--- config.mk ---
export PLATFORM = ihp-sg13g2
export DESIGN_NAME = icache_assoc
export DESIGN_NICKNAME = d
export VERILOG_FILES = /design/src/rtl/icache_assoc.sv
export SDC_FILE = /design/constraint.sdc
export NUM_CORES = 1
export LEC_CHECK = 0
export BUFFER_PORTS_ARGS = -buffer_cell sg13g2_buf_1
export CAP_MARGIN = 20
export CORE_ASPECT_RATIO = 0.7
export CORE_MARGIN = 25
export CORE_UTILIZATION = 25
export CTS_CLUSTER_DIAMETER = 120
export DETAILED_ROUTE_END_ITERATION = 16
export PLACE_DENSITY_LB_ADDON = 0.2
export SLEW_MARGIN = 20
export SYNTH_ARGS = -nofsm -noshare
export SYNTH_HDL_FRONTEND = slang
export SYNTH_SLANG_ARGS = --single-unit
export TNS_END_PERCENT = 1
--- constraint.sdc ---
create_clock -name CLK -period 5.8 [get_ports CLK]
set_input_delay 1.45 -clock CLK [delete_from_list [all_inputs] [get_ports CLK]]
set_output_delay 1.45 -clock CLK [all_outputs]
set_load 0.005 [all_outputs]
--- src/rtl/icache_assoc.sv ---
// icache_assoc: set-associative instruction cache with round-robin replacement,
// blocking multi-word refill, invalidate-all flush and saturating hit/miss counters.
//
// state | meaning
// IDLE  | lookup; hits served combinationally, a miss starts a refill
// FILL  | fetch BLKWORDS words of the missing block into the chosen victim way
// FLUSH | clear every valid bit and round-robin pointer, then back to IDLE
module icache_assoc #(
    parameter int WAYS     = 2,
    parameter int SETS     = 8,
    parameter int BLKWORDS = 2
) (
    input  logic        CLK,
    input  logic        nRST,
    input  logic        imemREN,
    input  logic [31:0] imemaddr,
    output logic        ihit,
    output logic [31:0] imemload,
    output logic        iREN,
    output logic [31:0] iaddr,
    input  logic [31:0] iload,
    input  logic        iwait,
    input  logic        flush,
    output logic [31:0] hit_count,
    output logic [31:0] miss_count
);

    localparam int WOFF = $clog2(BLKWORDS);
    localparam int IDXW = $clog2(SETS);
    localparam int TAGW = 30 - WOFF - IDXW;
    localparam int CNTW = (WOFF > 0) ? WOFF : 1;
    localparam int WAYW = (WAYS > 1) ? $clog2(WAYS) : 1;

    typedef enum logic [1:0] {IDLE, FILL, FLUSH} state_t;

    state_t            r_state;
    logic [WAYS-1:0]   r_valid [SETS];
    logic [TAGW-1:0]   r_tag   [SETS][WAYS];
    logic [31:0]       r_data  [SETS][WAYS][BLKWORDS];
    logic [WAYW-1:0]   r_rr    [SETS];
    logic [CNTW-1:0]   r_cnt;
    logic [IDXW-1:0]   r_idx;
    logic [TAGW-1:0]   r_ftag;
    logic [WAYW-1:0]   r_victim;
    logic              r_use_rr;
    logic              r_pend;
    logic              r_iren;
    logic [31:0]       r_iaddr;
    logic [31:0]       r_hits;
    logic [31:0]       r_misses;

    logic [CNTW-1:0]   w_woff;
    logic [IDXW-1:0]   w_idx;
    logic [TAGW-1:0]   w_tag;
    logic              w_match;
    logic [WAYW-1:0]   w_hway;
    logic              w_inv_found;
    logic [WAYW-1:0]   w_inv_way;
    logic [WAYW-1:0]   w_victim;
    logic              w_unused;

    // Byte-offset bits are never looked at; keep them visibly consumed.
    assign w_unused = &{1'b0, imemaddr[1:0]};

    assign w_woff = CNTW'(imemaddr[31:2]) & CNTW'(BLKWORDS - 1);
    assign w_idx  = IDXW'(imemaddr[31:2] >> WOFF);
    assign w_tag  = TAGW'(imemaddr[31:2] >> (WOFF + IDXW));

    // Tag compare across the ways of the indexed set.
    always_comb begin
        w_match = 1'b0;
        w_hway  = '0;
        for (int w = 0; w < WAYS; w++) begin
            if (r_valid[w_idx][w] && (r_tag[w_idx][w] == w_tag)) begin
                w_match = 1'b1;
                w_hway  = WAYW'(w);
            end
        end
    end

    // Victim choice: lowest invalid way wins, otherwise the set's round-robin pointer.
    always_comb begin
        w_inv_found = 1'b0;
        w_inv_way   = '0;
        for (int w = WAYS - 1; w >= 0; w--) begin
            if (!r_valid[w_idx][w]) begin
                w_inv_found = 1'b1;
                w_inv_way   = WAYW'(w);
            end
        end
        w_victim = w_inv_found ? w_inv_way : r_rr[w_idx];
    end

    // A pending flush request masks hits so nothing is served from a cache being invalidated.
    assign ihit     = (r_state == IDLE) && imemREN && !flush && w_match;
    assign imemload = ihit ? r_data[w_idx][w_hway][w_woff] : 32'h0;

    // Control FSM, bookkeeping state and counters.
    always_ff @(posedge CLK or negedge nRST) begin
        if (!nRST) begin
            r_state  <= IDLE;
            for (int s = 0; s < SETS; s++) begin
                r_valid[s] <= '0;
                r_rr[s]    <= '0;
            end
            r_cnt    <= '0;
            r_idx    <= '0;
            r_ftag   <= '0;
            r_victim <= '0;
            r_use_rr <= 1'b0;
            r_pend   <= 1'b0;
            r_iren   <= 1'b0;
            r_iaddr  <= 32'h0;
            r_hits   <= 32'h0;
            r_misses <= 32'h0;
        end else begin
            if (ihit && (r_hits != 32'hFFFF_FFFF))
                r_hits <= r_hits + 32'd1;
            case (r_state)
                IDLE: begin
                    if (flush) begin
                        r_state <= FLUSH;
                    end else if (imemREN && !w_match) begin
                        r_state  <= FILL;
                        r_idx    <= w_idx;
                        r_ftag   <= w_tag;
                        r_cnt    <= '0;
                        r_victim <= w_victim;
                        r_use_rr <= !w_inv_found;
                        r_iren   <= 1'b1;
                        r_iaddr  <= imemaddr & ~(32'(4 * BLKWORDS) - 32'd1);
                        if (r_misses != 32'hFFFF_FFFF)
                            r_misses <= r_misses + 32'd1;
                    end
                end
                FILL: begin
                    if (flush)
                        r_pend <= 1'b1;
                    if (!iwait) begin
                        if (r_cnt == CNTW'(BLKWORDS - 1)) begin
                            r_valid[r_idx][r_victim] <= 1'b1;
                            if (r_use_rr && (WAYS > 1))
                                r_rr[r_idx] <= r_rr[r_idx] + 1'b1;
                            r_cnt   <= '0;
                            r_iren  <= 1'b0;
                            r_iaddr <= 32'h0;
                            r_pend  <= 1'b0;
                            r_state <= (r_pend || flush) ? FLUSH : IDLE;
                        end else begin
                            r_cnt   <= r_cnt + 1'b1;
                            r_iaddr <= r_iaddr + 32'd4;
                        end
                    end
                end
                FLUSH: begin
                    for (int s = 0; s < SETS; s++) begin
                        r_valid[s] <= '0;
                        r_rr[s]    <= '0;
                    end
                    r_state <= IDLE;
                end
                default: r_state <= IDLE;
            endcase
        end
    end

    // Tag and data arrays carry no reset; validity alone decides what is usable.
    always_ff @(posedge CLK) begin
        if ((r_state == FILL) && !iwait) begin
            r_data[r_idx][r_victim][r_cnt] <= iload;
            if (r_cnt == CNTW'(BLKWORDS - 1))
                r_tag[r_idx][r_victim] <= r_ftag;
        end
    end

    assign iREN       = r_iren;
    assign iaddr      = r_iaddr;
    assign hit_count  = r_hits;
    assign miss_count = r_misses;

endmodule

Word-level counts from Yosys, hierarchy flattened. Memory sizes are Yosys's and may differ from the RTL's. Index checks and enable logic that the tools add are counted. Widths: inputs -> output; s select.

Register bits after elaboration: 156. Memory bits (writable): 1440. Bits of input ports: 69. Word-level logic and storage cells: 164. Memories: 2.

Memories: r_data (depth 8, bits a word 128, read ports 1, clocked after Yosys merged registers in 0, wr ports 1, line 39) `logic [31:0] r_data [SETS][WAYS][BLKWORDS];`; r_tag (depth 8, bits a word 52, read ports 1, clocked after Yosys merged registers in 0, wr ports 1, line 38) `logic [TAGW-1:0] r_tag [SETS][WAYS];`.

Add/sub/neg operators: 5. Order comparisons: 11. Equality and inequality tests: 12. Mux-type cells: 72. Bitwise logic cells: 8. Reductions and logical operators: 27.

Operators by type and width (count): $mux 32 (9); $mux 64 (4); $mux 128 (1); $add 32x1->32 const B (2); $demux 64 s1 (1); $ne 32x32->1 const B (2); $pmux 32 s2 (1); $eq 26x26->1 (2); $mux 52 (1); $add 32x3->32 const B (1); $demux 32 s1 (1); $mux 16 (2); $pmux 16 s2 (1); $mux 1 (27); $demux 26 s1 (1); $mux 26 (1); $mux 8 (3); $mux 2 (8); $or 16x16->16 (1); $pmux 8 s2 (1); $logic_and 1x1->1 (12); $reduce_and 4->1 (3); $reduce_and 3->1 (3); $bwmux 8 (1); other kinds (27) (46).

Longest topological paths before layout. Gate-level depths: netlist of the first run.

Depth in word-level cells: 14. Depth in mapped cells: 17. Depth with buffers taken out: 9.

Least setup slack after synthesis of the first run. OpenSTA, ideal clock, no wires.

Kind: input to output. Start point: input imemaddr[3]. End point: output imemload[14]. Data arrival time: 2988 ps. Required time: 4350 ps. Path slack: 1362 ps. Stages on the path: 14. Cell sequence: buf_8 -> buf_8 -> mux4_1 -> mux2_1 -> xnor2_1 -> nand4_1 -> nor4_2 -> and2_1 -> buf_2 -> buf_8 -> buf_2 -> mux4_1 -> nand2_1 -> o21ai_1.

Word-level cells in the longest chain between the ends: 14. Elaborated cells between the ends (all ways): 22. Classes of those cells: 2 x eq/ne; 13 x mux; 2 x bitwise; 3 x reduce/logical; 2 x memory.

Ends and longest elaborated chain: start, declared (line 16) `input logic [31:0] imemaddr,`; parallel branches: the longest is 13 deep, another holds $mem_v2 8x52; $mux 32 * (line 96) `assign imemload = ihit ? r_data[w_idx][w_hway][w_woff] : 32'h0;`; end, declared (line 18) `output logic [31:0] imemload,`.

Every way passes the cells marked *. The select of a mux whose other input is x is not followed.

Final worst setup path of the first run.
Start point: input imemaddr[5]. End point: output imemload[27].

Same word-level chain as after synthesis.

==> impl_metrics.env, run 1 <==
export IMPL_die_h_um=665.0
export IMPL_hold_violations=0
export IMPL_status="finished, final reports clean"
export IMPL_antenna_found_initial=11
export IMPL_path_clk_slew_ns=0.03
export IMPL_grt_pass1_vias=47667
export IMPL_vdd_drop_max_mv=8.288
export IMPL_finClkSkew_ns=0.02269
export IMPL_grt_pass1_wl_um=425600
export IMPL_multi_input_area_mm2=0.05085
export IMPL_crit_arrival_ns=4.03
export IMPL_fin_nets=7026
export IMPL_worst_pin_slew_ns=0.8206
export IMPL_endpoint_kind="primary output"
export IMPL_synthCells=4926
export IMPL_wl_per_cell_um=43.25
export IMPL_setup_viol=0
export IMPL_initial_core_util_pct=25.13
export IMPL_syn2layout_area_growth_pct=18.87
export IMPL_ff2ff_path_depth=9
export IMPL_p_sw_share_pct=18.05
export IMPL_dp_cells=6683
export IMPL_track_usage_pct=6.128
export IMPL_yosysUniqueCellTypes=38
export IMPL_cts_root_buf="buf_16"
export IMPL_fin_crit_sh_pct=94.55
export IMPL_slew_headroom_pct=67.27
export IMPL_h_tree_depth=5
export IMPL_drtAntennaViolNets=0
export IMPL_crit_required_ns=4.35
export IMPL_path_class="input port to primary output"
export IMPL_seqPwrFrac_pct=57.9
export IMPL_final_layout_size_suffix_gt1_share_pct=6.646
export IMPL_timing_max_cap_violations=0
export IMPL_dieArea_mm2=0.6175
export IMPL_clock_latency_ns=0.43
export IMPL_slew_violations=0
export IMPL_utilization_pct=29.87
export IMPL_yosys_warnings=1
export IMPL_p_int_uw=27510
export IMPL_fillers=34008
export IMPL_cts_inserted_buffers=242
export IMPL_clock_sinks=1594
export IMPL_grt_max_degree=9
export IMPL_cts_tree="done"
export IMPL_avgSynthCellArea_um2=27.42
export IMPL_hpwl_um=223400
export IMPL_post_route_min_period_ns=5.484
export IMPL_wl_metal4_um=1407
export IMPL_worstSetupStartpointType="input port"
export IMPL_routed_via_density=6.044
export IMPL_power_share_clock_pct=30.5
export IMPL_vias=42201
export IMPL_synth_seq_cells=1594
export IMPL_drt_initial_drc_count=1546
export IMPL_taps=0
export IMPL_p_leak_uw=24.63
export IMPL_metal2_length_um=143500
export IMPL_yosysSeqAreaShare_pct=57.81
export IMPL_fp_dieW_um=928.6
export IMPL_clockBufferDepth=4
export IMPL_routed_wirelength_um=302000
export IMPL_core_area_mm2=0.5376
export IMPL_diodes=0
export IMPL_synth_area_mm2=0.1351
export IMPL_hold_path_cell_count=2
export IMPL_io_buffers=194
export IMPL_globalRouteOverflowTotal=0
export IMPL_num_rows=162
export IMPL_p_sw_uw=6062
export IMPL_max_freq_mhz=182.3
export IMPL_register_area_mm2=0.07809
export IMPL_io_pin_count=199
export IMPL_hold_path_class="flip-flop to flip-flop"
export IMPL_drv_fanout=0
export IMPL_metal3_length_um=157000
export IMPL_p_total_uw=33590
export IMPL_routabilityCongestion=0.4450
export IMPL_final_cell_count_no_fill=6982
export IMPL_crit_path_max_fanout=7
export IMPL_p_per_area_mw_per_mm2=209.2
export IMPL_first_pass_iters=5
export IMPL_power_frac_comb_pct=11.7
export IMPL_rsz0062_at_grt="true"
export IMPL_fin_tns_setup_ns=0
export IMPL_drc=0
power groups by stage:
stage               Combinational [µW]  Clock, µW  Sequential [µW]
global route                      4310      10700            19600
finish                            3920      10200            19400
detailed placement                3920          0            19600
floorplan                         3160          0            19200
global placement                  3900          0            19500
CTS                               3980      10300            19500
per-layer routing:
metal / part of all wire [%] / vias up / track usage, %
Metal5: 0.018 / - / 0
Metal4: 0.47 / 8 / 0
Metal3: 52 / 250 / 11.79
Metal2: 48 / 19736 / 12.74
Metal1: - / 22207 / -
registers in the layout (all words and copies together) (netlist names):
register    flops
r_victim        1
r_tag         416
iaddr          30
r_pend          1
r_idx           3
hit_count      32
r_state         2
miss_count     32
r_cnt           1
r_data       1024
iREN            1
r_ftag         26
r_rr            8
r_valid        16
r_use_rr        1
path summary, 6_finish.rpt:
| kind | start | slack, ns | end |
|---|---|---|---|
| min in group asynchronous | nRST | 1.52 | hit_count[29] |
| worst min-delay path | r_tag[7][23] | 0.28 | r_tag[7][23] |
| max in group asynchronous | nRST | 3.08 | r_rr[3] |
| worst max register to register | r_state[1] | 2.42 | r_data[3][104] |
| worst max-delay path | imemaddr[5] | 0.32 | imemload[27] |
| worst min register to register | r_tag[7][23] | 0.28 | r_tag[7][23] |
synth_stat cells:
| cell type | instances | share of area [%] |
|---|---|---|
| inv_1 | 77 | 0.31 |
| nand2b_1 | 12 | 0.081 |
| or3_1 | 1 | 0.0094 |
| nor2_1 | 62 | 0.33 |
| and2_1 | 26 | 0.17 |
| dfrbpq_1 | 1594 | 58 |
| tiehi | 1 | 0.0054 |
| nor3_1 | 24 | 0.16 |
| and4_1 | 12 | 0.13 |
| buf_1 | 408 | 2.2 |
| nand2_1 | 122 | 0.66 |
| nand2_2 | 2 | 0.016 |
| buf_2 | 102 | 0.69 |
| nor4_2 | 4 | 0.064 |
| o21ai_1 | 104 | 0.70 |
| nor2_2 | 1 | 0.0081 |
| mux2_1 | 1561 | 21 |
| a221oi_1 | 6 | 0.064 |
| nand3b_1 | 3 | 0.028 |
| or2_1 | 5 | 0.034 |
| nor2b_1 | 17 | 0.11 |
| and3_2 | 2 | 0.019 |
| nand3_1 | 47 | 0.32 |
| tielo | 1 | 0.0054 |
| and2_2 | 2 | 0.016 |
| xnor2_1 | 105 | 1.1 |
| a21oi_1 | 32 | 0.21 |
| buf_4 | 33 | 0.35 |
| xor2_1 | 4 | 0.043 |
| nand4_1 | 44 | 0.35 |
| mux4_1 | 410 | 12 |
| nor3_2 | 3 | 0.036 |
| and3_1 | 8 | 0.075 |
| nor4_1 | 8 | 0.064 |
| buf_16 | 5 | 0.17 |
| a21o_1 | 9 | 0.085 |
| buf_8 | 49 | 0.86 |
| a22oi_1 | 20 | 0.16 |
through the flow:
stage               area [µm²]  hold WS [ns]  worst slack, ns
floorplan               145500        0.2622            1.362
global placement        147500        0.2747          -0.2822
detailed placement      147500        0.2777          -0.2784
CTS                     160200        0.2853          0.01898
global route            160600        0.2957         -0.07956
finish                  160600        0.2839           0.3158
repair_timing:
item,4_1_cts,5_1_grt
hold buffers,0,0
pin swaps,13,14
gates resized for setup,45,29
endpoints found under the setup margin,20,14
setup buffers,22,8
worst max-delay path: stages:
cell and delay [ns]:
buf_1 0.08, buf_8 0.12, buf_16 0.09, mux4_1 0.22
mux2_1 0.16, xnor2_1 0.13, nand4_1 0.23, buf_2 0.17
nor4_2 0.21, a22oi_1 0.15, buf_8 0.12, nor2_2 0.06
nand2_2 0.06, buf_8 0.09, buf_16 0.08, buf_1 0.07
buf_4 0.10, o21ai_1 0.18, buf_8 0.13, buf_1 0.08
logic make-up after synthesis:
kind of cell	Yosys count	synth area share (%)
DFF	1594	57.81
muxes	1971	32.53
xor gates and xnor gates	109	1.171
other	2	0.01075
AOI/OAI and AO/OA	171	1.223
buffers and inverters	674	4.566
and+or+nand+nor	405	2.689
area by class of cell:
cell class              instances  area share [%]
inverters                      77          0.2633
tie cells                    1442           6.518
clock inverters                 3         0.01582
flip-flops and latches       1594           48.63
clock buffers                 266           7.514
repair buffers                944           5.384
multi-input cells            2656           31.67
placed cells by master (no fill, tap or decap), types with 2 or more instances in the layout:
| cell type | synthesis | layout |
|---|---|---|
| inv_1 | 77 | 75 |
| nand3b_1 | 3 | 3 |
| o21ai_1 | 104 | 104 |
| xor2_1 | 4 | 4 |
| tielo | 1 | 2 |
| or2_1 | 5 | 5 |
| and2_2 | 2 | 3 |
| nand2_2 | 2 | 4 |
| tiehi | 1 | 1440 |
| buf_4 | 33 | 24 |
| inv_2 | 0 | 4 |
| xnor2_1 | 105 | 105 |
| mux2_1 | 1561 | 1557 |
| nor2_1 | 62 | 62 |
| nand2b_1 | 12 | 12 |
| nor4_1 | 8 | 7 |
| nand3_1 | 47 | 47 |
| nor4_2 | 4 | 5 |
| mux2_2 | 0 | 4 |
| and3_1 | 8 | 8 |
| and3_2 | 2 | 2 |
| nor3_1 | 24 | 22 |
| nor3_2 | 3 | 5 |
| dfrbpq_1 | 1594 | 1594 |
| a22oi_1 | 20 | 20 |
| a21o_1 | 9 | 9 |
| buf_1 | 408 | 775 |
| a21oi_1 | 32 | 32 |
| nand2_1 | 122 | 120 |
| buf_8 | 49 | 36 |
| a221oi_1 | 6 | 6 |
| and2_1 | 26 | 25 |
| nor2b_1 | 17 | 17 |
| mux4_1 | 410 | 410 |
| and4_1 | 12 | 12 |
| buf_2 | 102 | 86 |
| buf_16 | 5 | 289 |
| nand4_1 | 44 | 44 |
Note: power is estimated with default switching activity, not from simulation.
==> run 2: changes to the inputs <==
--- a/config.mk
+++ b/config.mk
@@ -10,6 +10,7 @@
 export CORE_ASPECT_RATIO = 0.7
 export CORE_MARGIN = 25
 export CORE_UTILIZATION = 25
+export CTS_BUF_LIST = sg13g2_buf_8
 export CTS_CLUSTER_DIAMETER = 120
 export DETAILED_ROUTE_END_ITERATION = 16
 export PLACE_DENSITY_LB_ADDON = 0.2
==> run 2 against run 1 <==
Clock power decreased by 38%; combinational power about the same; first-iteration DRC count decreased by 1.9%; via count decreased by 0.25%; routed wire length about the same; worst setup slack got worse by 0.017 ns; clock skew about the same; highest routed layer unchanged.
==> impl_metrics.env, run 2 (synthesized netlist as in run 1, its figures left out) <==
export IMPL_post_route_min_period_ns=5.501
export IMPL_max_freq_mhz=181.8
export IMPL_first_pass_iters=5
export IMPL_wl_per_cell_um=43.23
export IMPL_grt_max_degree=9
export IMPL_r2r_slack_ns=2.39
export IMPL_drt_initial_drc_count=1516
export IMPL_io_buffers=194
export IMPL_r2r_end="r_data[3][105]"
export IMPL_largest_register_ffs=1024
export IMPL_vias=42097
export IMPL_slew_violations=0
export IMPL_crit_required_ns=4.35
export IMPL_fin_crit_sh_pct=94.85
export IMPL_setup_viol=0
export IMPL_drtAntennaViolNets=0
export IMPL_diodes=0
export IMPL_core_area_mm2=0.5376
export IMPL_initial_core_util_pct=25.13
export IMPL_track_usage_pct=6.126
export IMPL_hp_start="r_pend"
export IMPL_cts_root_buf="buf_8"
export IMPL_taps=0
export IMPL_rsz0062_at_grt="true"
export IMPL_whs_ns=0.2849
export IMPL_largestRegisters="r_data (1024), r_tag (416)"
export IMPL_cts_inserted_buffers=242
export IMPL_hpwl_um=223400
export IMPL_routed_wirelength_um=301700
export IMPL_final_common_cell="dfrbpq_1"
export IMPL_fp_dieW_um=928.6
export IMPL_dieArea_mm2=0.6175
export IMPL_finClkSkew_ns=0.02294
export IMPL_fin_nets=7024
export IMPL_p_per_area_mw_per_mm2=191.9
export IMPL_num_rows=162
export IMPL_crit_path_max_fanout=7
export IMPL_grt_pass1_vias=47627
export IMPL_cts_hold_buffers=0
export IMPL_vdd_drop_max_mv=4.038
export IMPL_worst_pin_slew_ns=0.8355
export IMPL_r2r_start="r_state[1]"
export IMPL_worstSetupStartpointType="input port"
export IMPL_cp_endpoint="imemload[21]"
export IMPL_path_clk_slew_ns=0.03
export IMPL_syn2layout_area_growth_pct=14.52
export IMPL_p_total_uw=29680
export IMPL_endpoint_kind="primary output"
export IMPL_p_leak_uw=24.80
export IMPL_fin_tns_setup_ns=0
export IMPL_die_h_um=665.0
export IMPL_antenna_found_initial=11
export IMPL_crit_arrival_ns=4.05
export IMPL_drv_fanout=0
export IMPL_routed_via_density=6.031
export IMPL_hold_violations=0
export IMPL_status="finished, final reports clean"
export IMPL_clock_sinks=1594
export IMPL_layout_common_cells="dfrbpq_1 (1594), mux2_1 (1558), tiehi (1440), buf_1 (775), mux4_1 (410)"
export IMPL_io_pin_count=199
export IMPL_clock_latency_ns=0.49
export IMPL_ff2ff_path_depth=9
export IMPL_hold_path_class="flip-flop to flip-flop"
export IMPL_path_class="input port to primary output"
export IMPL_cts_tree="done"
export IMPL_globalRouteOverflowTotal=0
export IMPL_timing_max_cap_violations=0
export IMPL_final_layout_size_suffix_gt1_share_pct=6.605
export IMPL_clockBufferDepth=4
export IMPL_startpoint="imemaddr[5]"
export IMPL_routabilityCongestion=0.4450
export IMPL_regMostFlops="r_data"
export IMPL_slew_headroom_pct=66.68
export IMPL_h_tree_depth=5
export IMPL_grt_pass1_wl_um=425300
export IMPL_drc=0
[run 2: worst min-delay path by stage]
stage	endpoint	slack (ns)	depth (start not counted)
finish	r_pend	0.28	2
global route	hit_count[23]	0.30	1
CTS	r_tag[0][23]	0.29	2
detailed placement	r_tag[0][23]	0.28	2
global placement	r_tag[1][50]	0.27	2
floorplan	r_tag[1][48]	0.26	2
[run 2: layout make-up]
type / count / area [µm²]
multi-input combinational: 2656 / 50850
tie: 1442 / 10470
clock buffer: 265 / 6251
fill: 34487 / 382900
sequential: 1594 / 78090
inverter: 77 / 422.8
clock inverter: 4 / 43.55
timing repair buffer: 942 / 8571
[run 2: repair_timing]
item | 4_1_cts | 5_1_grt
hold endpoints to repair | 0 | 0
resized for setup | 44 | 25
setup buffers | 20 | 8
setup endpoints to repair | 19 | 16
pin swaps | 13 | 13
cloned | 0 | 0
[run 2: stage by stage]
step	instances	cell area [µm²]	util, %	setup slack [ns]
after floorplan	6366	145500	-	1.362
after global placement	6683	147500	27.44	-0.2822
after detailed placement	6683	147500	27.44	-0.2784
after CTS	6972	154400	28.72	0.02681
after global routing	6980	154700	28.77	-0.08728
final	6980	154700	28.77	0.2988
[run 2: critical path, cell delays in order]
cell and delay (ns):
buf_1 0.08, buf_8 0.12, buf_16 0.09, mux4_1 0.22
mux2_1 0.16, xnor2_1 0.14, nand4_1 0.24, buf_2 0.17
nor4_2 0.20, a22oi_1 0.16, buf_8 0.12, buf_8 0.07
nor3_2 0.11, buf_8 0.14, buf_16 0.10, buf_16 0.06
nand2_2 0.03, o21ai_1 0.11, buf_2 0.16, buf_8 0.07
[run 2: layer usage]
metal / wire (µm) / up-vias / part of all wire [%] / global-route usage, %
Metal1: - / 22197 / - / -
Metal2: 143900 / 19667 / 48 / 12.74
Metal3: 156600 / 227 / 52 / 11.78
Metal4: 1177 / 6 / 0.39 / 0.007186
Metal5: 42 / - / 0.014 / 0
[run 2: where the power goes]
group / total, µW / switching, µW / internal (µW)
clock: 6370 / 2970 / 3370
sequential: 19400 / 929 / 18500
combinational: 3920 / 1590 / 2330
==> run 3: changes to the inputs <==
--- a/config.mk
+++ b/config.mk
@@ -14,6 +14,7 @@
 export CTS_CLUSTER_DIAMETER = 120
 export DETAILED_ROUTE_END_ITERATION = 16
 export PLACE_DENSITY_LB_ADDON = 0.2
+export REMOVE_ABC_BUFFERS = 1
 export SLEW_MARGIN = 20
 export SYNTH_ARGS = -nofsm -noshare
 export SYNTH_HDL_FRONTEND = slang
==> run 3 against run 2 <==
Sequential cell count did not move; global-route usage barely moved; cell count fell by 0.20%; largest cell class unchanged; cell area fell by 0.18%; combinational power fell by 2%; via count fell by 0.61%.
==> impl_metrics.env, run 3 (synthesized netlist as in run 1, its figures left out) <==
export IMPL_p_sw_uw=5452
export IMPL_io_buffers=194
export IMPL_fin_tns_setup_ns=0
export IMPL_cts_hold_buffers=0
export IMPL_metal3_length_um=158800
export IMPL_initial_core_util_pct=25.13
export IMPL_hold_path_class="flip-flop to flip-flop"
export IMPL_cts_root_buf="buf_8"
export IMPL_num_rows=162
export IMPL_final_common_cell="dfrbpq_1"
export IMPL_clock_latency_ns=0.48
export IMPL_routed_wirelength_um=300800
export IMPL_cts_tree="done"
export IMPL_antenna_found_initial=2
export IMPL_drt_initial_drc_count=1453
export IMPL_slew_violations=0
export IMPL_io_pin_count=199
export IMPL_track_usage_pct=6.112
export IMPL_fp_dieW_um=928.6
export IMPL_rsz0062_at_grt="true"
export IMPL_power_frac_comb_pct=13.0
export IMPL_worstSetupStartpointType="input port"
export IMPL_max_freq_mhz=178.3
export IMPL_path_class="input port to primary output"
export IMPL_core_area_mm2=0.5376
export IMPL_taps=0
export IMPL_utilization_pct=28.72
export IMPL_final_layout_size_suffix_gt1_share_pct=6.720
export IMPL_largestRegisters="r_data (1024), r_tag (416)"
export IMPL_p_sw_share_pct=18.39
export IMPL_regMostFlops="r_data"
export IMPL_p_total_uw=29640
export IMPL_endpoint_kind="primary output"
export IMPL_clock_sinks=1594
export IMPL_p_int_uw=24170
export IMPL_r2r_slack_ns=2.39
export IMPL_whs_ns=0.2844
export IMPL_setup_viol=0
export IMPL_routabilityCongestion=0.4355
export IMPL_routed_via_density=6.006
export IMPL_worst_pin_slew_ns=1.185
export IMPL_route_top_layer_used="Metal4"
export IMPL_crit_required_ns=4.35
export IMPL_drv_fanout=0
export IMPL_die_h_um=665.0
export IMPL_syn2layout_area_growth_pct=14.31
export IMPL_p_leak_uw=24.80
export IMPL_layout_common_cells="dfrbpq_1 (1594), mux2_1 (1555), tiehi (1440), buf_1 (751), mux4_1 (410)"
export IMPL_finClkSkew_ns=0.01838
export IMPL_largest_register_ffs=1024
export IMPL_vias=41840
export IMPL_drtAntennaViolNets=0
export IMPL_status="finished, final reports clean"
export IMPL_metal2_length_um=141100
export IMPL_p_per_area_mw_per_mm2=192.0
export IMPL_slew_headroom_pct=52.75
export IMPL_seqPwrFrac_pct=65.5
export IMPL_timing_max_cap_violations=0
export IMPL_fin_nets=7009
export IMPL_clockBufferDepth=4
export IMPL_dieArea_mm2=0.6175
export IMPL_grt_pass1_vias=47789
export IMPL_crit_arrival_ns=4.16
export IMPL_wl_metal4_um=935
export IMPL_grt_max_degree=9
export IMPL_crit_path_max_fanout=8
export IMPL_vdd_drop_max_mv=3.320
export IMPL_first_pass_iters=5
export IMPL_hold_violations=0
export IMPL_drc=0
export IMPL_globalRouteOverflowTotal=0
export IMPL_post_route_min_period_ns=5.607
export IMPL_path_clk_slew_ns=0.03
export IMPL_power_share_clock_pct=21.5
export IMPL_grt_pass1_wl_um=425200
export IMPL_cts_inserted_buffers=243
export IMPL_fin_crit_sh_pct=96.67
export IMPL_wl_per_cell_um=43.18
export IMPL_hpwl_um=222800
export IMPL_h_tree_depth=5
run 3: timing repair:
item                                   CTS  global route
pin swaps                               12            13
gates resized for setup                 30            21
setup buffers                           18             5
setup endpoints to repair               31            32
endpoints found under the hold margin    0             0
run 3: metal layers:
| layer | track usage (%) | vias to the layer above |
|---|---|---|
| Metal1 | - | 22152 |
| Metal2 | 12.47 | 19533 |
| Metal3 | 11.94 | 155 |
| Metal4 | 0.009799 | 0 |
| Metal5 | 0 | - |
run 3: final timing paths:
check	cells after the start	end	from
min in group asynchronous	1	hit_count[8]	nRST
max in group asynchronous	6	miss_count[8]	nRST
max	17	imemload[31]	imemaddr[5]
min	2	r_tag[0][23]	r_tag[0][23]
max reg2reg	9	r_data[1][110]	r_state[0]
min reg2reg	2	r_tag[0][23]	r_tag[0][23]
run 3: worst max-delay path, stage by stage:
cell	delay [ns]
buf_1	0.07
buf_8	0.10
buf_4	0.15
mux4_1	0.24
mux2_2	0.18
xnor2_1	0.18
nand4_1	0.19
buf_2	0.13
nor4_2	0.22
a22oi_1	0.20
nor2_2	0.10
nand2_2	0.13
buf_8	0.13
buf_16	0.09
buf_2	0.18
o21ai_1	0.24
buf_1	0.14
run 3: power groups by stage:
stage	Clock (µW)	Sequential (µW)	Combinational, µW
4_1_cts	6470	19400	3900
3_3_place_gp	0	19600	3840
5_1_grt	6890	19600	4240
2_1_floorplan	0	19300	2700
3_5_place_dp	0	19600	3850
6_report	6380	19400	3850
run 3: layout make-up:
class                      instances  area (µm²)
antenna                            2       10.89
clock buffer                     265        6251
clock inverter                     4       58.06
fill                           34523      383200
inverter                          77       419.1
multi-input combinational       2656       50850
sequential                      1594       78090
tie                             1442       10470
timing repair buffer             926        8268
run 3: metrics by stage:
stage          instances  worst slack [ns]  area, µm²
2_1_floorplan       5769           -0.5123     139800
3_3_place_gp        6673           -0.2666     147500
3_5_place_dp        6673           -0.2574     147500
4_1_cts             6960           0.02445     154200
5_1_grt             6964          -0.08853     154400
6_report            6966            0.1929     154400
